File: config.mk
export PLATFORM = ihp-sg13g2
export DESIGN_NAME = mem_port_arbiter_flat
export DESIGN_NICKNAME = d
export VERILOG_FILES = /design/src/rtl/mem_arb_pkg.sv /design/src/rtl/mem_port_arbiter_if.sv /design/src/rtl/mem_port_arbiter_arb_pick.sv /design/src/rtl/mem_port_arbiter.sv /design/src/flat_wrapper.sv
export SDC_FILE = /design/constraint.sdc
export NUM_CORES = 1
export LEC_CHECK = 0
export ABC_AREA = 1
export BUFFER_PORTS_ARGS = -buffer_cell sg13g2_buf_2
export CAP_MARGIN = 20
export CORE_MARGIN = 22
export CORE_UTILIZATION = 45
export CTS_CLUSTER_DIAMETER = 120
export CTS_CLUSTER_SIZE = 4
export DETAILED_ROUTE_END_ITERATION = 8
export PLACE_DENSITY = 0.85
export SETUP_SLACK_MARGIN = 0.5
export SLEW_MARGIN = 30
export SYNTH_ARGS = -nofsm -noshare
export SYNTH_HDL_FRONTEND = slang
export SYNTH_SLANG_ARGS = --single-unit
File: constraint.sdc
create_clock -name clk -period 2.05 [get_ports clk]
set_input_delay 0.41 -clock clk [delete_from_list [all_inputs] [get_ports clk]]
set_output_delay 0.41 -clock clk [all_outputs]
set_load 0.02 [all_outputs]
File: src/rtl/mem_arb_pkg.sv
// Shared types and constants for the memory port arbiter.
package mem_arb_pkg;

  typedef enum logic [1:0] {
    ST_IDLE  = 2'd0,
    ST_ISSUE = 2'd1,
    ST_WAIT  = 2'd2,
    ST_DONE  = 2'd3
  } state_t;

  // Owner encoding of the latched grant
  localparam logic OWN_IF = 1'b0;
  localparam logic OWN_DM = 1'b1;

  // Wait counter width; LAT must fit (1..15)
  localparam int CNT_W = 4;

endpackage

File: src/rtl/mem_port_arbiter_if.sv
// Bus bundle between the pipeline ports, the arbiter and the memory macro.
// slave  : the arbiter's view (takes requests, drives the memory)
// master : the environment's view (requesters and memory)
interface mem_port_arbiter_if #(
  parameter int AW = 16,
  parameter int DW = 16
);
  logic          if_req;
  logic [AW-1:0] if_addr;
  logic          if_ack;
  logic [DW-1:0] if_rdata;

  logic          dm_req;
  logic          dm_we;
  logic [AW-1:0] dm_addr;
  logic [DW-1:0] dm_wdata;
  logic          dm_ack;
  logic [DW-1:0] dm_rdata;

  logic          mem_en;
  logic          mem_we;
  logic [AW-1:0] mem_addr;
  logic [DW-1:0] mem_wdata;
  logic [DW-1:0] mem_rdata;

  logic          busy;

  modport slave (
    input  if_req, if_addr, dm_req, dm_we, dm_addr, dm_wdata, mem_rdata,
    output if_ack, if_rdata, dm_ack, dm_rdata,
    output mem_en, mem_we, mem_addr, mem_wdata, busy
  );

  modport master (
    output if_req, if_addr, dm_req, dm_we, dm_addr, dm_wdata, mem_rdata,
    input  if_ack, if_rdata, dm_ack, dm_rdata,
    input  mem_en, mem_we, mem_addr, mem_wdata, busy
  );

endinterface

File: src/rtl/mem_port_arbiter_arb_pick.sv
// Combinational owner selection: DM wins unless the fairness force bit
// hands the slot to a waiting IF. A port whose own ack is in progress is
// masked so a lingering req is not mistaken for a fresh request.
module arb_pick
  import mem_arb_pkg::*;
(
  input  logic if_req,
  input  logic dm_req,
  input  logic if_mask,
  input  logic dm_mask,
  input  logic force_if,
  output logic grant_valid,
  output logic grant_owner
);

  logic if_ok;
  logic dm_ok;

  assign if_ok = if_req & ~if_mask;
  assign dm_ok = dm_req & ~dm_mask;

  // Pick the owner from the eligible requests
  always_comb begin
    grant_valid = if_ok | dm_ok;
    grant_owner = OWN_IF;
    if (dm_ok && !(force_if && if_ok)) begin
      grant_owner = OWN_DM;
    end
  end

endmodule

File: src/rtl/mem_port_arbiter.sv
// Shares one single-ported memory between instruction fetch and data access.
// Each grant owns the memory for IDLE -> ISSUE -> WAIT(LAT) -> DONE, and the
// owner receives a one-cycle ack with the captured read data.
// Optional fairness (bounded IF starvation) is enabled by defining ARB_FAIR_EN.
module mem_port_arbiter
  import mem_arb_pkg::*;
#(
  parameter int AW         = 16,
  parameter int DW         = 16,
  parameter int LAT        = 2,
  parameter int STARVE_MAX = 4
) (
  input  logic               clk,
  input  logic               rst,
  mem_port_arbiter_if.slave  bus
);

  localparam logic [CNT_W-1:0] LAT_LOAD = CNT_W'(LAT);

  state_t           state_reg, state_next;
  logic             owner_reg, owner_next;
  logic [AW-1:0]    addr_reg, addr_next;
  logic             we_reg, we_next;
  logic [DW-1:0]    wdata_reg, wdata_next;
  logic [DW-1:0]    rdata_reg, rdata_next;
  logic [CNT_W-1:0] cnt_reg, cnt_next;

  logic grant_valid;
  logic grant_owner;
  logic if_mask;
  logic dm_mask;
  logic force_if;

  // A port is ineligible during its own ack cycle
  assign if_mask = (state_reg == ST_DONE) && (owner_reg == OWN_IF);
  assign dm_mask = (state_reg == ST_DONE) && (owner_reg == OWN_DM);

  arb_pick u_pick (
    .if_req      (bus.if_req),
    .dm_req      (bus.dm_req),
    .if_mask     (if_mask),
    .dm_mask     (dm_mask),
    .force_if    (force_if),
    .grant_valid (grant_valid),
    .grant_owner (grant_owner)
  );

`ifdef ARB_FAIR_EN
  localparam int SW = $clog2(STARVE_MAX + 1);

  logic [SW-1:0] starve_reg, starve_next;

  // Count DM grants taken while IF waits; any IF grant or idle IF clears it
  always_comb begin
    starve_next = starve_reg;
    if (state_reg == ST_IDLE) begin
      if (!bus.if_req) begin
        starve_next = '0;
      end else if (grant_valid) begin
        starve_next = (grant_owner == OWN_IF) ? '0 : starve_reg + SW'(1);
      end
    end
  end

  // Starve counter register
  always_ff @(posedge clk or posedge rst) begin
    if (rst) begin
      starve_reg <= '0;
    end else begin
      starve_reg <= starve_next;
    end
  end

  assign force_if = (starve_reg == SW'(STARVE_MAX));
`else
  // Strict DM priority: STARVE_MAX has no effect, the force bit stays low
  assign force_if = 1'b0 & (STARVE_MAX > 0);
`endif

  // Next-state and datapath latch logic
  always_comb begin
    state_next = state_reg;
    owner_next = owner_reg;
    addr_next  = addr_reg;
    we_next    = we_reg;
    wdata_next = wdata_reg;
    rdata_next = rdata_reg;
    cnt_next   = cnt_reg;
    case (state_reg)
      ST_IDLE: begin
        if (grant_valid) begin
          owner_next = grant_owner;
          if (grant_owner == OWN_DM) begin
            addr_next  = bus.dm_addr;
            we_next    = bus.dm_we;
            wdata_next = bus.dm_wdata;
          end else begin
            addr_next  = bus.if_addr;
            we_next    = 1'b0;
            wdata_next = '0;
          end
          state_next = ST_ISSUE;
        end
      end
      ST_ISSUE: begin
        cnt_next   = LAT_LOAD;
        state_next = ST_WAIT;
      end
      ST_WAIT: begin
        if (cnt_reg == CNT_W'(1)) begin
          rdata_next = we_reg ? '0 : bus.mem_rdata;
          cnt_next   = '0;
          state_next = ST_DONE;
        end else begin
          cnt_next = cnt_reg - CNT_W'(1);
        end
      end
      ST_DONE: begin
        state_next = ST_IDLE;
      end
      default: begin
        state_next = ST_IDLE;
      end
    endcase
  end

  // State and latch registers; reset abandons any in-flight access
  always_ff @(posedge clk or posedge rst) begin
    if (rst) begin
      state_reg <= ST_IDLE;
      owner_reg <= OWN_IF;
      addr_reg  <= '0;
      we_reg    <= 1'b0;
      wdata_reg <= '0;
      rdata_reg <= '0;
      cnt_reg   <= '0;
    end else begin
      state_reg <= state_next;
      owner_reg <= owner_next;
      addr_reg  <= addr_next;
      we_reg    <= we_next;
      wdata_reg <= wdata_next;
      rdata_reg <= rdata_next;
      cnt_reg   <= cnt_next;
    end
  end

  // Outputs decoded from registered state; memory bus is quiet outside ISSUE
  always_comb begin
    bus.mem_en    = (state_reg == ST_ISSUE);
    bus.mem_we    = (state_reg == ST_ISSUE) && (owner_reg == OWN_DM) && we_reg;
    bus.mem_addr  = (state_reg == ST_ISSUE) ? addr_reg : '0;
    bus.mem_wdata = (state_reg == ST_ISSUE) ? wdata_reg : '0;
    bus.if_ack    = (state_reg == ST_DONE) && (owner_reg == OWN_IF);
    bus.dm_ack    = (state_reg == ST_DONE) && (owner_reg == OWN_DM);
    bus.if_rdata  = bus.if_ack ? rdata_reg : '0;
    bus.dm_rdata  = bus.dm_ack ? rdata_reg : '0;
    bus.busy      = (state_reg != ST_IDLE);
  end

endmodule

File: src/flat_wrapper.sv
// flat-port wrapper written by rule: the top's interface ports become plain ports
module mem_port_arbiter_flat import mem_arb_pkg::*;
#(
  parameter int AW         = 16,
  parameter int DW         = 16,
  parameter int LAT        = 2,
  parameter int STARVE_MAX = 4
)
  (clk, rst, bus_if_req, bus_if_addr, bus_dm_req, bus_dm_we, bus_dm_addr, bus_dm_wdata, bus_mem_rdata, bus_if_ack, bus_if_rdata, bus_dm_ack, bus_dm_rdata, bus_mem_en, bus_mem_we, bus_mem_addr, bus_mem_wdata, bus_busy);
  mem_port_arbiter_if #(.AW(AW), .DW(DW)) bus_i ();
  input  logic clk;
  input  logic rst;
  input wire logic [$bits(bus_i.if_req)-1:0] bus_if_req;
  input wire logic [$bits(bus_i.if_addr)-1:0] bus_if_addr;
  input wire logic [$bits(bus_i.dm_req)-1:0] bus_dm_req;
  input wire logic [$bits(bus_i.dm_we)-1:0] bus_dm_we;
  input wire logic [$bits(bus_i.dm_addr)-1:0] bus_dm_addr;
  input wire logic [$bits(bus_i.dm_wdata)-1:0] bus_dm_wdata;
  input wire logic [$bits(bus_i.mem_rdata)-1:0] bus_mem_rdata;
  output wire logic [$bits(bus_i.if_ack)-1:0] bus_if_ack;
  output wire logic [$bits(bus_i.if_rdata)-1:0] bus_if_rdata;
  output wire logic [$bits(bus_i.dm_ack)-1:0] bus_dm_ack;
  output wire logic [$bits(bus_i.dm_rdata)-1:0] bus_dm_rdata;
  output wire logic [$bits(bus_i.mem_en)-1:0] bus_mem_en;
  output wire logic [$bits(bus_i.mem_we)-1:0] bus_mem_we;
  output wire logic [$bits(bus_i.mem_addr)-1:0] bus_mem_addr;
  output wire logic [$bits(bus_i.mem_wdata)-1:0] bus_mem_wdata;
  output wire logic [$bits(bus_i.busy)-1:0] bus_busy;
  assign bus_i.if_req = bus_if_req;
  assign bus_i.if_addr = bus_if_addr;
  assign bus_i.dm_req = bus_dm_req;
  assign bus_i.dm_we = bus_dm_we;
  assign bus_i.dm_addr = bus_dm_addr;
  assign bus_i.dm_wdata = bus_dm_wdata;
  assign bus_i.mem_rdata = bus_mem_rdata;
  assign bus_if_ack = bus_i.if_ack;
  assign bus_if_rdata = bus_i.if_rdata;
  assign bus_dm_ack = bus_i.dm_ack;
  assign bus_dm_rdata = bus_i.dm_rdata;
  assign bus_mem_en = bus_i.mem_en;
  assign bus_mem_we = bus_i.mem_we;
  assign bus_mem_addr = bus_i.mem_addr;
  assign bus_mem_wdata = bus_i.mem_wdata;
  assign bus_busy = bus_i.busy;
  mem_port_arbiter #(.AW(AW), .DW(DW), .LAT(LAT), .STARVE_MAX(STARVE_MAX)) u_core (.clk(clk), .rst(rst), .bus(bus_i));
endmodule
==> flow_summary.yaml, run 1 <==
worst_setup_path:
  cp-start-kind: "flop"
  worstSetupEndpointType: "primary output"
  cp.required_ps: 1640
  slowest_delay_ps: 210
  path_max_fanout: 7
  r2r_slack_ps: 710
  path_buf_inv: 5
  arrival_ps: 1030
  slowest_stage: "dfrbpq_2"
  cp_top_family: "buffers and inverters"
  crit_path_frequent_cell: "buf_2"
  critPathKind: "flop to primary output"
  path_cells: "inv_1 > nor2_2 > inv_2 > buf_2 > buf_4 > nor2b_1 > buf_2"
timing:
  fmax_mhz: 693.7
  finalHoldViolations: 0
  setup_viol: 0
  drv_fanout: 0
  grt_setup_unrepaired: "no"
  finalCritPeriodShare_pct: 70.32
  skew_ps: 8.553
  finalSetupTns_ps: 0
  slew_violations: 0
  slew_headroom_pct: 87.32
  period_needed_ps: 1442
  worst_slack_ps: 608.5
  tightest_slew_ps: 317.9
die:
  die_area_um2: 24120
  die_h_um: 155.3
  die_w_um: 155.3
  tapCellCount: 0
  core_area_um2: 12150
  start_util_pct: 45.87
  rows: 29
  pin_count: 138
global_route:
  grt_pass1_wl_um: 20660
  grt_use_total_pct: 7.570
  grt_pass1_vias: 3095
  grt_max_degree: 9
  overflow: 0
  antenna_found_initial: 0
synth:
  syn-num-nets: 495
  synth.distinct_cells: 15
  syn_area_um2: 5576
  synthCells: 426
  ys_warn_count: 1
  syn_avg_cell_area_um2: 13.09
  seq_area_frac_synth_pct: 49.20
  ys_ff_latch: 56
clock_network:
  worstSkewPairLatency_ps: 240
  cts_tree: "done"
  numCtsBuffers: 9
  cts_sinks: 56
  cts-root-buf: "buf_4"
  clockBufferDepth: 2
  htree_levels: 3
  path_clk_slew_ps: 50
  ctsHoldBuffers: 0
final_layout:
  final_area_um2: 7165
  num-fill-cells: 717
  layout_common_cells: "141 x buf_2, 102 x nand2_1, 61 x nor2b_1"
  syn2layout_area_growth_pct: 28.51
  final_layout_size_suffix_gt1_share_pct: 27.95
  stdcell_count: 594
  final_common_cell: "buf_2"
  n_antenna_cell: 0
  seq_area_um2: 2747
  multi_input_area_um2: 2326
  fin_nets: 665
drt:
  vias: 3021
  routed_wl_um: 13380
  dr.pass1.iters: 4
  vias_per_cell: 5.086
  first_iter_violations: 175
  wl_per_cell_um: 22.52
  drc: 0
  ant_nets: 0
placement:
  pre_cts_slack_ps: 482.9
  port_buffers: 137
  dp_hpwl_um: 11360
  dpl-instance-area_um2: 6949
  gp_congestion: 0.5547
  dp_cells: 582
min_path:
  min_path_type: "flop to flop"
status:
  status: "complete, no violations"
power:
  powerDensity_nw_per_um2: 598.3
  vdd_drop_max_uv: 10630
  p_total_uw: 4287
  cellLeakagePower_uw: 0.3466
run:
  max_cap_violations: 0
area by class of cell:
| cell class | instances | share of cell area [%] |
|---|---|---|
| clock buffer | 9 | 1.823 |
| inverter | 62 | 4.761 |
| multi-input combinational | 284 | 32.46 |
| sequential | 56 | 38.34 |
| timing repair buffer | 183 | 22.61 |
cells in the mapped netlist:
cell	n	area share (%)
buf_1	22	2.9
buf_2	1	0.16
buf_4	1	0.26
dfrbpq_1	56	49
inv_1	62	6.1
nand2_1	102	13
nand2_2	1	0.20
nand2b_1	1	0.16
nand3_1	38	6.2
nor2_1	54	7.0
nor2_2	2	0.39
nor2b_1	61	9.9
nor3_1	2	0.33
nor4_2	1	0.39
o21ai_1	22	3.6
worst reg2reg max path: stages, from the launching register on:
cell,delay [ps]
dfrbpq_2,210
nor2_2,150
o21ai_1,220
inv_1,170
buf_1,150
buf_1,150
nand2_1,70
nor2b_1,70
nor2b_1,40
metal layers:
metal | vias to the layer above | GRT usage [%] | routed length, um
Metal5 | - | 0 | 0
Metal4 | 0 | 0 | 339
Metal3 | 61 | 10.23 | 5061
Metal2 | 1302 | 21.46 | 7977
Metal1 | 1658 | - | -
stage by stage:
step	utilization (%)	hold slack [ps]
5_1_grt	58.95	309.7
4_1_cts	58.53	292.6
6_report	58.95	290.3
2_1_floorplan	-	265.5
3_5_place_dp	57.17	278.3
3_3_place_gp	57.17	276.4
logic make-up (layout without fill, tap and decap cells):
logic type      after synthesis  in the layout  share of synthesized area [%]
simple gates                262            262                          37.88
compound gates               22             22                          3.580
buf+inv                      86            254                          9.339
flops                        56             56                          49.20
what timing repair did:
action / 4_1_cts / 5_1_grt
gates resized for setup: 7 / 13
pin swaps: 2 / 1
setup buffers: 2 / 1
endpoints found under the setup margin: 56 / 47
power by group:
group,internal (uW),switching [uW],total [uW]
combinational,625,922,1550
sequential,2210,151,2360
clock,162,220,382
final timing paths:
check,from,end,cells past startpoint
worst max-delay path,u_core.state_reg[0],bus_mem_wdata[10],7
worst min-delay path,u_core.rdata_reg[10],u_core.rdata_reg[10],2
worst max register to register,u_core.state_reg[1],u_core.addr_reg[3],8
worst min register to register,u_core.rdata_reg[10],u_core.rdata_reg[10],2
max in group asynchronous,rst,u_core.rdata_reg[11],4
min in group asynchronous,rst,u_core.wdata_reg[5],2
(Power assumes the default switching activity.)
==> run 2, diff against run 1 <==
--- a/config.mk
+++ b/config.mk
@@ -13,7 +13,7 @@
 export CTS_CLUSTER_DIAMETER = 120
 export CTS_CLUSTER_SIZE = 4
 export DETAILED_ROUTE_END_ITERATION = 8
-export PLACE_DENSITY = 0.85
+export PLACE_DENSITY = 0.88
 export SETUP_SLACK_MARGIN = 0.5
 export SLEW_MARGIN = 30
 export SYNTH_ARGS = -nofsm -noshare
==> constraint.sdc (replaced) <==
create_clock -name clk -period 1.3 [get_ports clk]
set_input_delay 0.26 -clock clk [delete_from_list [all_inputs] [get_ports clk]]
set_output_delay 0.26 -clock clk [all_outputs]
set_load 0.02 [all_outputs]
==> flow_summary.yaml, run 2 (synthesis results as in run 1) <==
worst_setup_path:
  critPathKind: "flop to primary output"
  cp-start-kind: "flop"
  arrival_ps: 950
  cp.required_ps: 1040
  worstSetupEndpointType: "primary output"
  path_max_fanout: 8
timing:
  fmax_mhz: 823.1
  tightest_slew_ps: 245.2
  drv_fanout: 0
  finalSetupTns_ps: 0
  slew_violations: 0
  setup_viol: 0
  grt_setup_unrepaired: "yes"
  finalHoldViolations: 0
  slew_headroom_pct: 90.22
  period_needed_ps: 1215
  skew_ps: 9.935
  finalCritPeriodShare_pct: 93.45
min_path:
  min_path_type: "input port to flop"
global_route:
  grt_max_degree: 9
  antenna_found_initial: 0
  grt_use_total_pct: 8.698
  grt_pass1_wl_um: 23490
  grt_pass1_vias: 3338
  overflow: 0
power:
  cellLeakagePower_uw: 0.2846
  vdd_drop_max_uv: 18360
  p_total_uw: 8753
  powerDensity_nw_per_um2: 947.8
final_layout:
  final_common_cell: "buf_2"
  final_layout_size_suffix_gt1_share_pct: 54.88
  stdcell_count: 645
  layout_common_cells: "122 x buf_2, 71 x nand2_2, 53 x inv_1, 53 x nor2_2, 50 x dfrbpq_1"
  syn2layout_area_growth_pct: 65.64
  n_antenna_cell: 0
  final_util_pct: 75.98
  fin_nets: 709
drt:
  vias: 3484
  first_iter_violations: 232
  ant_nets: 0
  drc: 0
  wl_metal4_um: 836
  wl_per_cell_um: 26.01
  route.metal3.wl_um: 6385
  dr.pass1.iters: 4
  routed_wl_um: 16770
  metal2_length_um: 9552
  vias_per_cell: 5.402
clock_network:
  htree_levels: 3
  numCtsBuffers: 9
  ctsHoldBuffers: 0
  cts_tree: "done"
  cts_sinks: 56
  worstSkewPairLatency_ps: 240
  cts-root-buf: "buf_4"
  path_clk_slew_ps: 50
  clockBufferDepth: 2
die:
  die_w_um: 155.3
  tapCellCount: 0
  core_area_um2: 12150
  start_util_pct: 45.87
  pin_count: 138
  die_area_um2: 24120
  die_h_um: 155.3
  rows: 29
placement:
  dp_cells: 585
  dp_hpwl_um: 12190
  port_buffers: 137
  gp_congestion: 0.5871
run:
  max_cap_violations: 0
status:
  status: "complete, no violations"
==> run 2: cell count changes in the layout (fill, tap and decap cells not counted), moves of 3 or more <==
cell	before	now
nor2_1	52	3
nor2b_2	0	17
buf_16	0	10
dfrbpq_1	54	50
buf_8	0	49
nand2_1	102	32
inv_4	0	3
nand2_2	1	71
buf_2	141	122
nor2b_1	61	44
dfrbpq_2	2	6
nor2_2	4	53
buf_1	37	48
inv_1	60	53
==> run 2: path summary, 6_finish.rpt <==
kind                       cells after the start            startpoint  slack [ps]              endpoint
min in group asynchronous                      2                   rst         260   u_core.rdata_reg[7]
setup reg to reg                               8   u_core.state_reg[1]         240   u_core.addr_reg[15]
hold reg to reg                                2  u_core.rdata_reg[10]         290  u_core.rdata_reg[10]
hold / removal                                 3       bus_dm_wdata[4]         200   u_core.wdata_reg[4]
setup / recovery                               7   u_core.state_reg[0]          90      bus_mem_addr[15]
max in group asynchronous                      4                   rst         650   u_core.wdata_reg[9]
==> run 2: layer usage <==
metal	vias up	part of all wire (%)	track usage (%)
Metal2	1589	57	24.28
Metal3	133	38	11.93
Metal1	1762	-	-
Metal5	-	0	0
Metal4	0	5.0	0.1536
==> run 2: timing repair <==
action                     in CTS  in global routing
setup endpoints to repair     122                123
setup buffers                  30                 14
pin swaps                      10                 16
resized for setup             114                 57
==> run 2: area by class of cell <==
type                            count  area, um2
Inverter                           62      386.5
Sequential cell                    56       2754
Timing Repair Buffer              227       3086
Multi-Input combinational cell    284       2827
Clock buffer                       16      181.4
Fill cell                         487       2919
==> run 2: power by group <==
group          switching, uW  internal, uW
sequential               304          3490
combinational           2060          2210
clock                    373           316
total                   2730          6020
==> run 2: through the flow <==
step	hold WS [ps]	cell area [um2]	worst slack, ps
floorplan	265.5	6258	314.1
detailed placement	279.4	7423	141.0
CTS	186.6	8631	50.56
global route	176.1	9235	7.358
global placement	276.4	7423	160.3
finish	197.8	9235	85.14
==> run 2: worst max-delay path, stage by stage (launching register included) <==
cell and delay, ps:
dfrbpq_2 210, inv_4 30, nor2_2 80, inv_4 80, buf_16 90, buf_16 80, nor2_2 70, buf_8 90
==> run 3, diff against run 2 <==
--- a/config.mk
+++ b/config.mk
@@ -8,7 +8,6 @@
 export ABC_AREA = 1
 export BUFFER_PORTS_ARGS = -buffer_cell sg13g2_buf_2
 export CAP_MARGIN = 20
-export CORE_MARGIN = 22
 export CORE_UTILIZATION = 45
 export CTS_CLUSTER_DIAMETER = 120
 export CTS_CLUSTER_SIZE = 4
==> flow_summary.yaml, run 3 (synthesis results as in run 1) <==
final_layout:
  final_common_cell: "buf_2"
  layout_common_cells: "104 x buf_2, 76 x nand2_2, 69 x buf_8"
  syn2layout_area_growth_pct: 69.05
  fin_nets: 709
  final_layout_size_suffix_gt1_share_pct: 56.77
  n_antenna_cell: 0
min_path:
  min_path_type: "input port to flop"
timing:
  skew_ps: 5.509
  tightest_slew_ps: 235.4
  worst_slack_ps: 43.43
  grt_setup_unrepaired: "yes"
  holdWs_ps: 196.5
  slew_violations: 0
  finalHoldViolations: 0
  setup_viol: 0
  fmax_mhz: 795.8
  drv_fanout: 0
  finalCritPeriodShare_pct: 96.66
  period_needed_ps: 1257
  slew_headroom_pct: 90.61
placement:
  port_buffers: 137
  gp_congestion: 0.5380
  pre_cts_slack_ps: 125.5
  dp_hpwl_um: 11030
drt:
  vias: 3454
  vias_per_cell: 5.372
  ant_nets: 0
  wl_metal4_um: 948
  routed_wl_um: 16380
  wl_per_cell_um: 25.47
  metal2_length_um: 9260
  first_iter_violations: 317
  dr.pass1.iters: 4
  route.metal3.wl_um: 6169
  drc: 0
worst_setup_path:
  slowest_stage: "dfrbpq_2"
  path_max_fanout: 8
  worstSetupEndpointType: "primary output"
  slowest_delay_ps: 220
  critPathKind: "flop to primary output"
  path_cells: "inv_2 > nor3_2 > inv_2 > buf_4 > nor2_1 > buf_2"
  cp.required_ps: 1040
  cp-start-kind: "flop"
  arrival_ps: 1000
  crit_path_frequent_cell: "inv_2"
power:
  vdd_drop_max_uv: 11170
  p_total_uw: 8931
  cellLeakagePower_uw: 0.2838
  powerDensity_nw_per_um2: 947.5
clock_network:
  cts_sinks: 56
  worstSkewPairLatency_ps: 230
  cts-root-buf: "buf_4"
  htree_levels: 3
  clockBufferDepth: 2
  numCtsBuffers: 9
  cts_tree: "done"
  path_clk_slew_ps: 50
die:
  die_w_um: 146.3
  die_area_um2: 21410
  tapCellCount: 0
  start_util_pct: 45.87
  rows: 29
  core_area_um2: 12150
  die_h_um: 146.3
  pin_count: 138
global_route:
  grt_pass1_wl_um: 22030
  overflow: 0
  antenna_found_initial: 0
  grt_max_degree: 9
  grt_use_total_pct: 8.961
  grt_pass1_vias: 3310
status:
  status: "complete, no violations"
run:
  max_cap_violations: 0
[run 3: critical path: cells and delay by family (launching register included)]
| family | cells | cell delay [ps] |
|---|---|---|
| flip-flops | 1 | 220 |
| AND/OR/NAND/NOR | 2 | 220 |
| buffers and inverters | 4 | 330 |
[run 3: cell type report]
class                           instances  area (um2)
Clock buffer                           14       166.9
Fill cell                             474        2729
Inverter                               62       386.5
Multi-Input combinational cell        284        2863
Sequential cell                        56        2752
Timing Repair Buffer                  227        3257
[run 3: stage by stage]
stage	setup TNS (ps)	cells	util (%)	area (um2)
after floorplan	0	426	-	6258
after global placement	0	584	60.61	7366
after detailed placement	0	584	60.61	7366
after CTS	0	626	68.71	8352
after global routing	-537.0	643	77.55	9426
final	0	643	77.55	9426
[run 3: per-layer routing]
metal / global-route usage (%) / share of wire (%) / vias up
Metal2: 24.25 / 57 / 1566
Metal3: 13.00 / 38 / 132
Metal5: 0 / 0 / -
Metal1: - / - / 1756
Metal4: 0 / 5.8 / 0
[run 3: path summary, 6_finish.rpt]
kind / startpoint / end / slack (ps) / cells past startpoint
worst max-delay path: u_core.state_reg[1] / bus_if_rdata[1] / 40 / 6
worst min-delay path: bus_dm_wdata[8] / u_core.wdata_reg[8] / 200 / 3
worst max register to register: u_core.state_reg[0] / u_core.addr_reg[14] / 170 / 10
worst min register to register: u_core.rdata_reg[12] / u_core.rdata_reg[12] / 290 / 2
max in group asynchronous: rst / u_core.addr_reg[7] / 640 / 4
min in group asynchronous: rst / u_core.rdata_reg[6] / 270 / 2
[run 3: where the power goes]
part / internal [uW] / total, uW / switching [uW]
logic: 2370 / 4480 / 2110
registers: 3490 / 3780 / 295
clock network: 299 / 665 / 366
[run 3: timing repair]
| action | 4_1_cts | 5_1_grt |
|---|---|---|
| endpoints found under the setup margin | 123 | 125 |
| resized for setup | 91 | 110 |
| setup buffers | 28 | 17 |
| hold buffers | 0 | 0 |
| pin swaps | 16 | 11 |
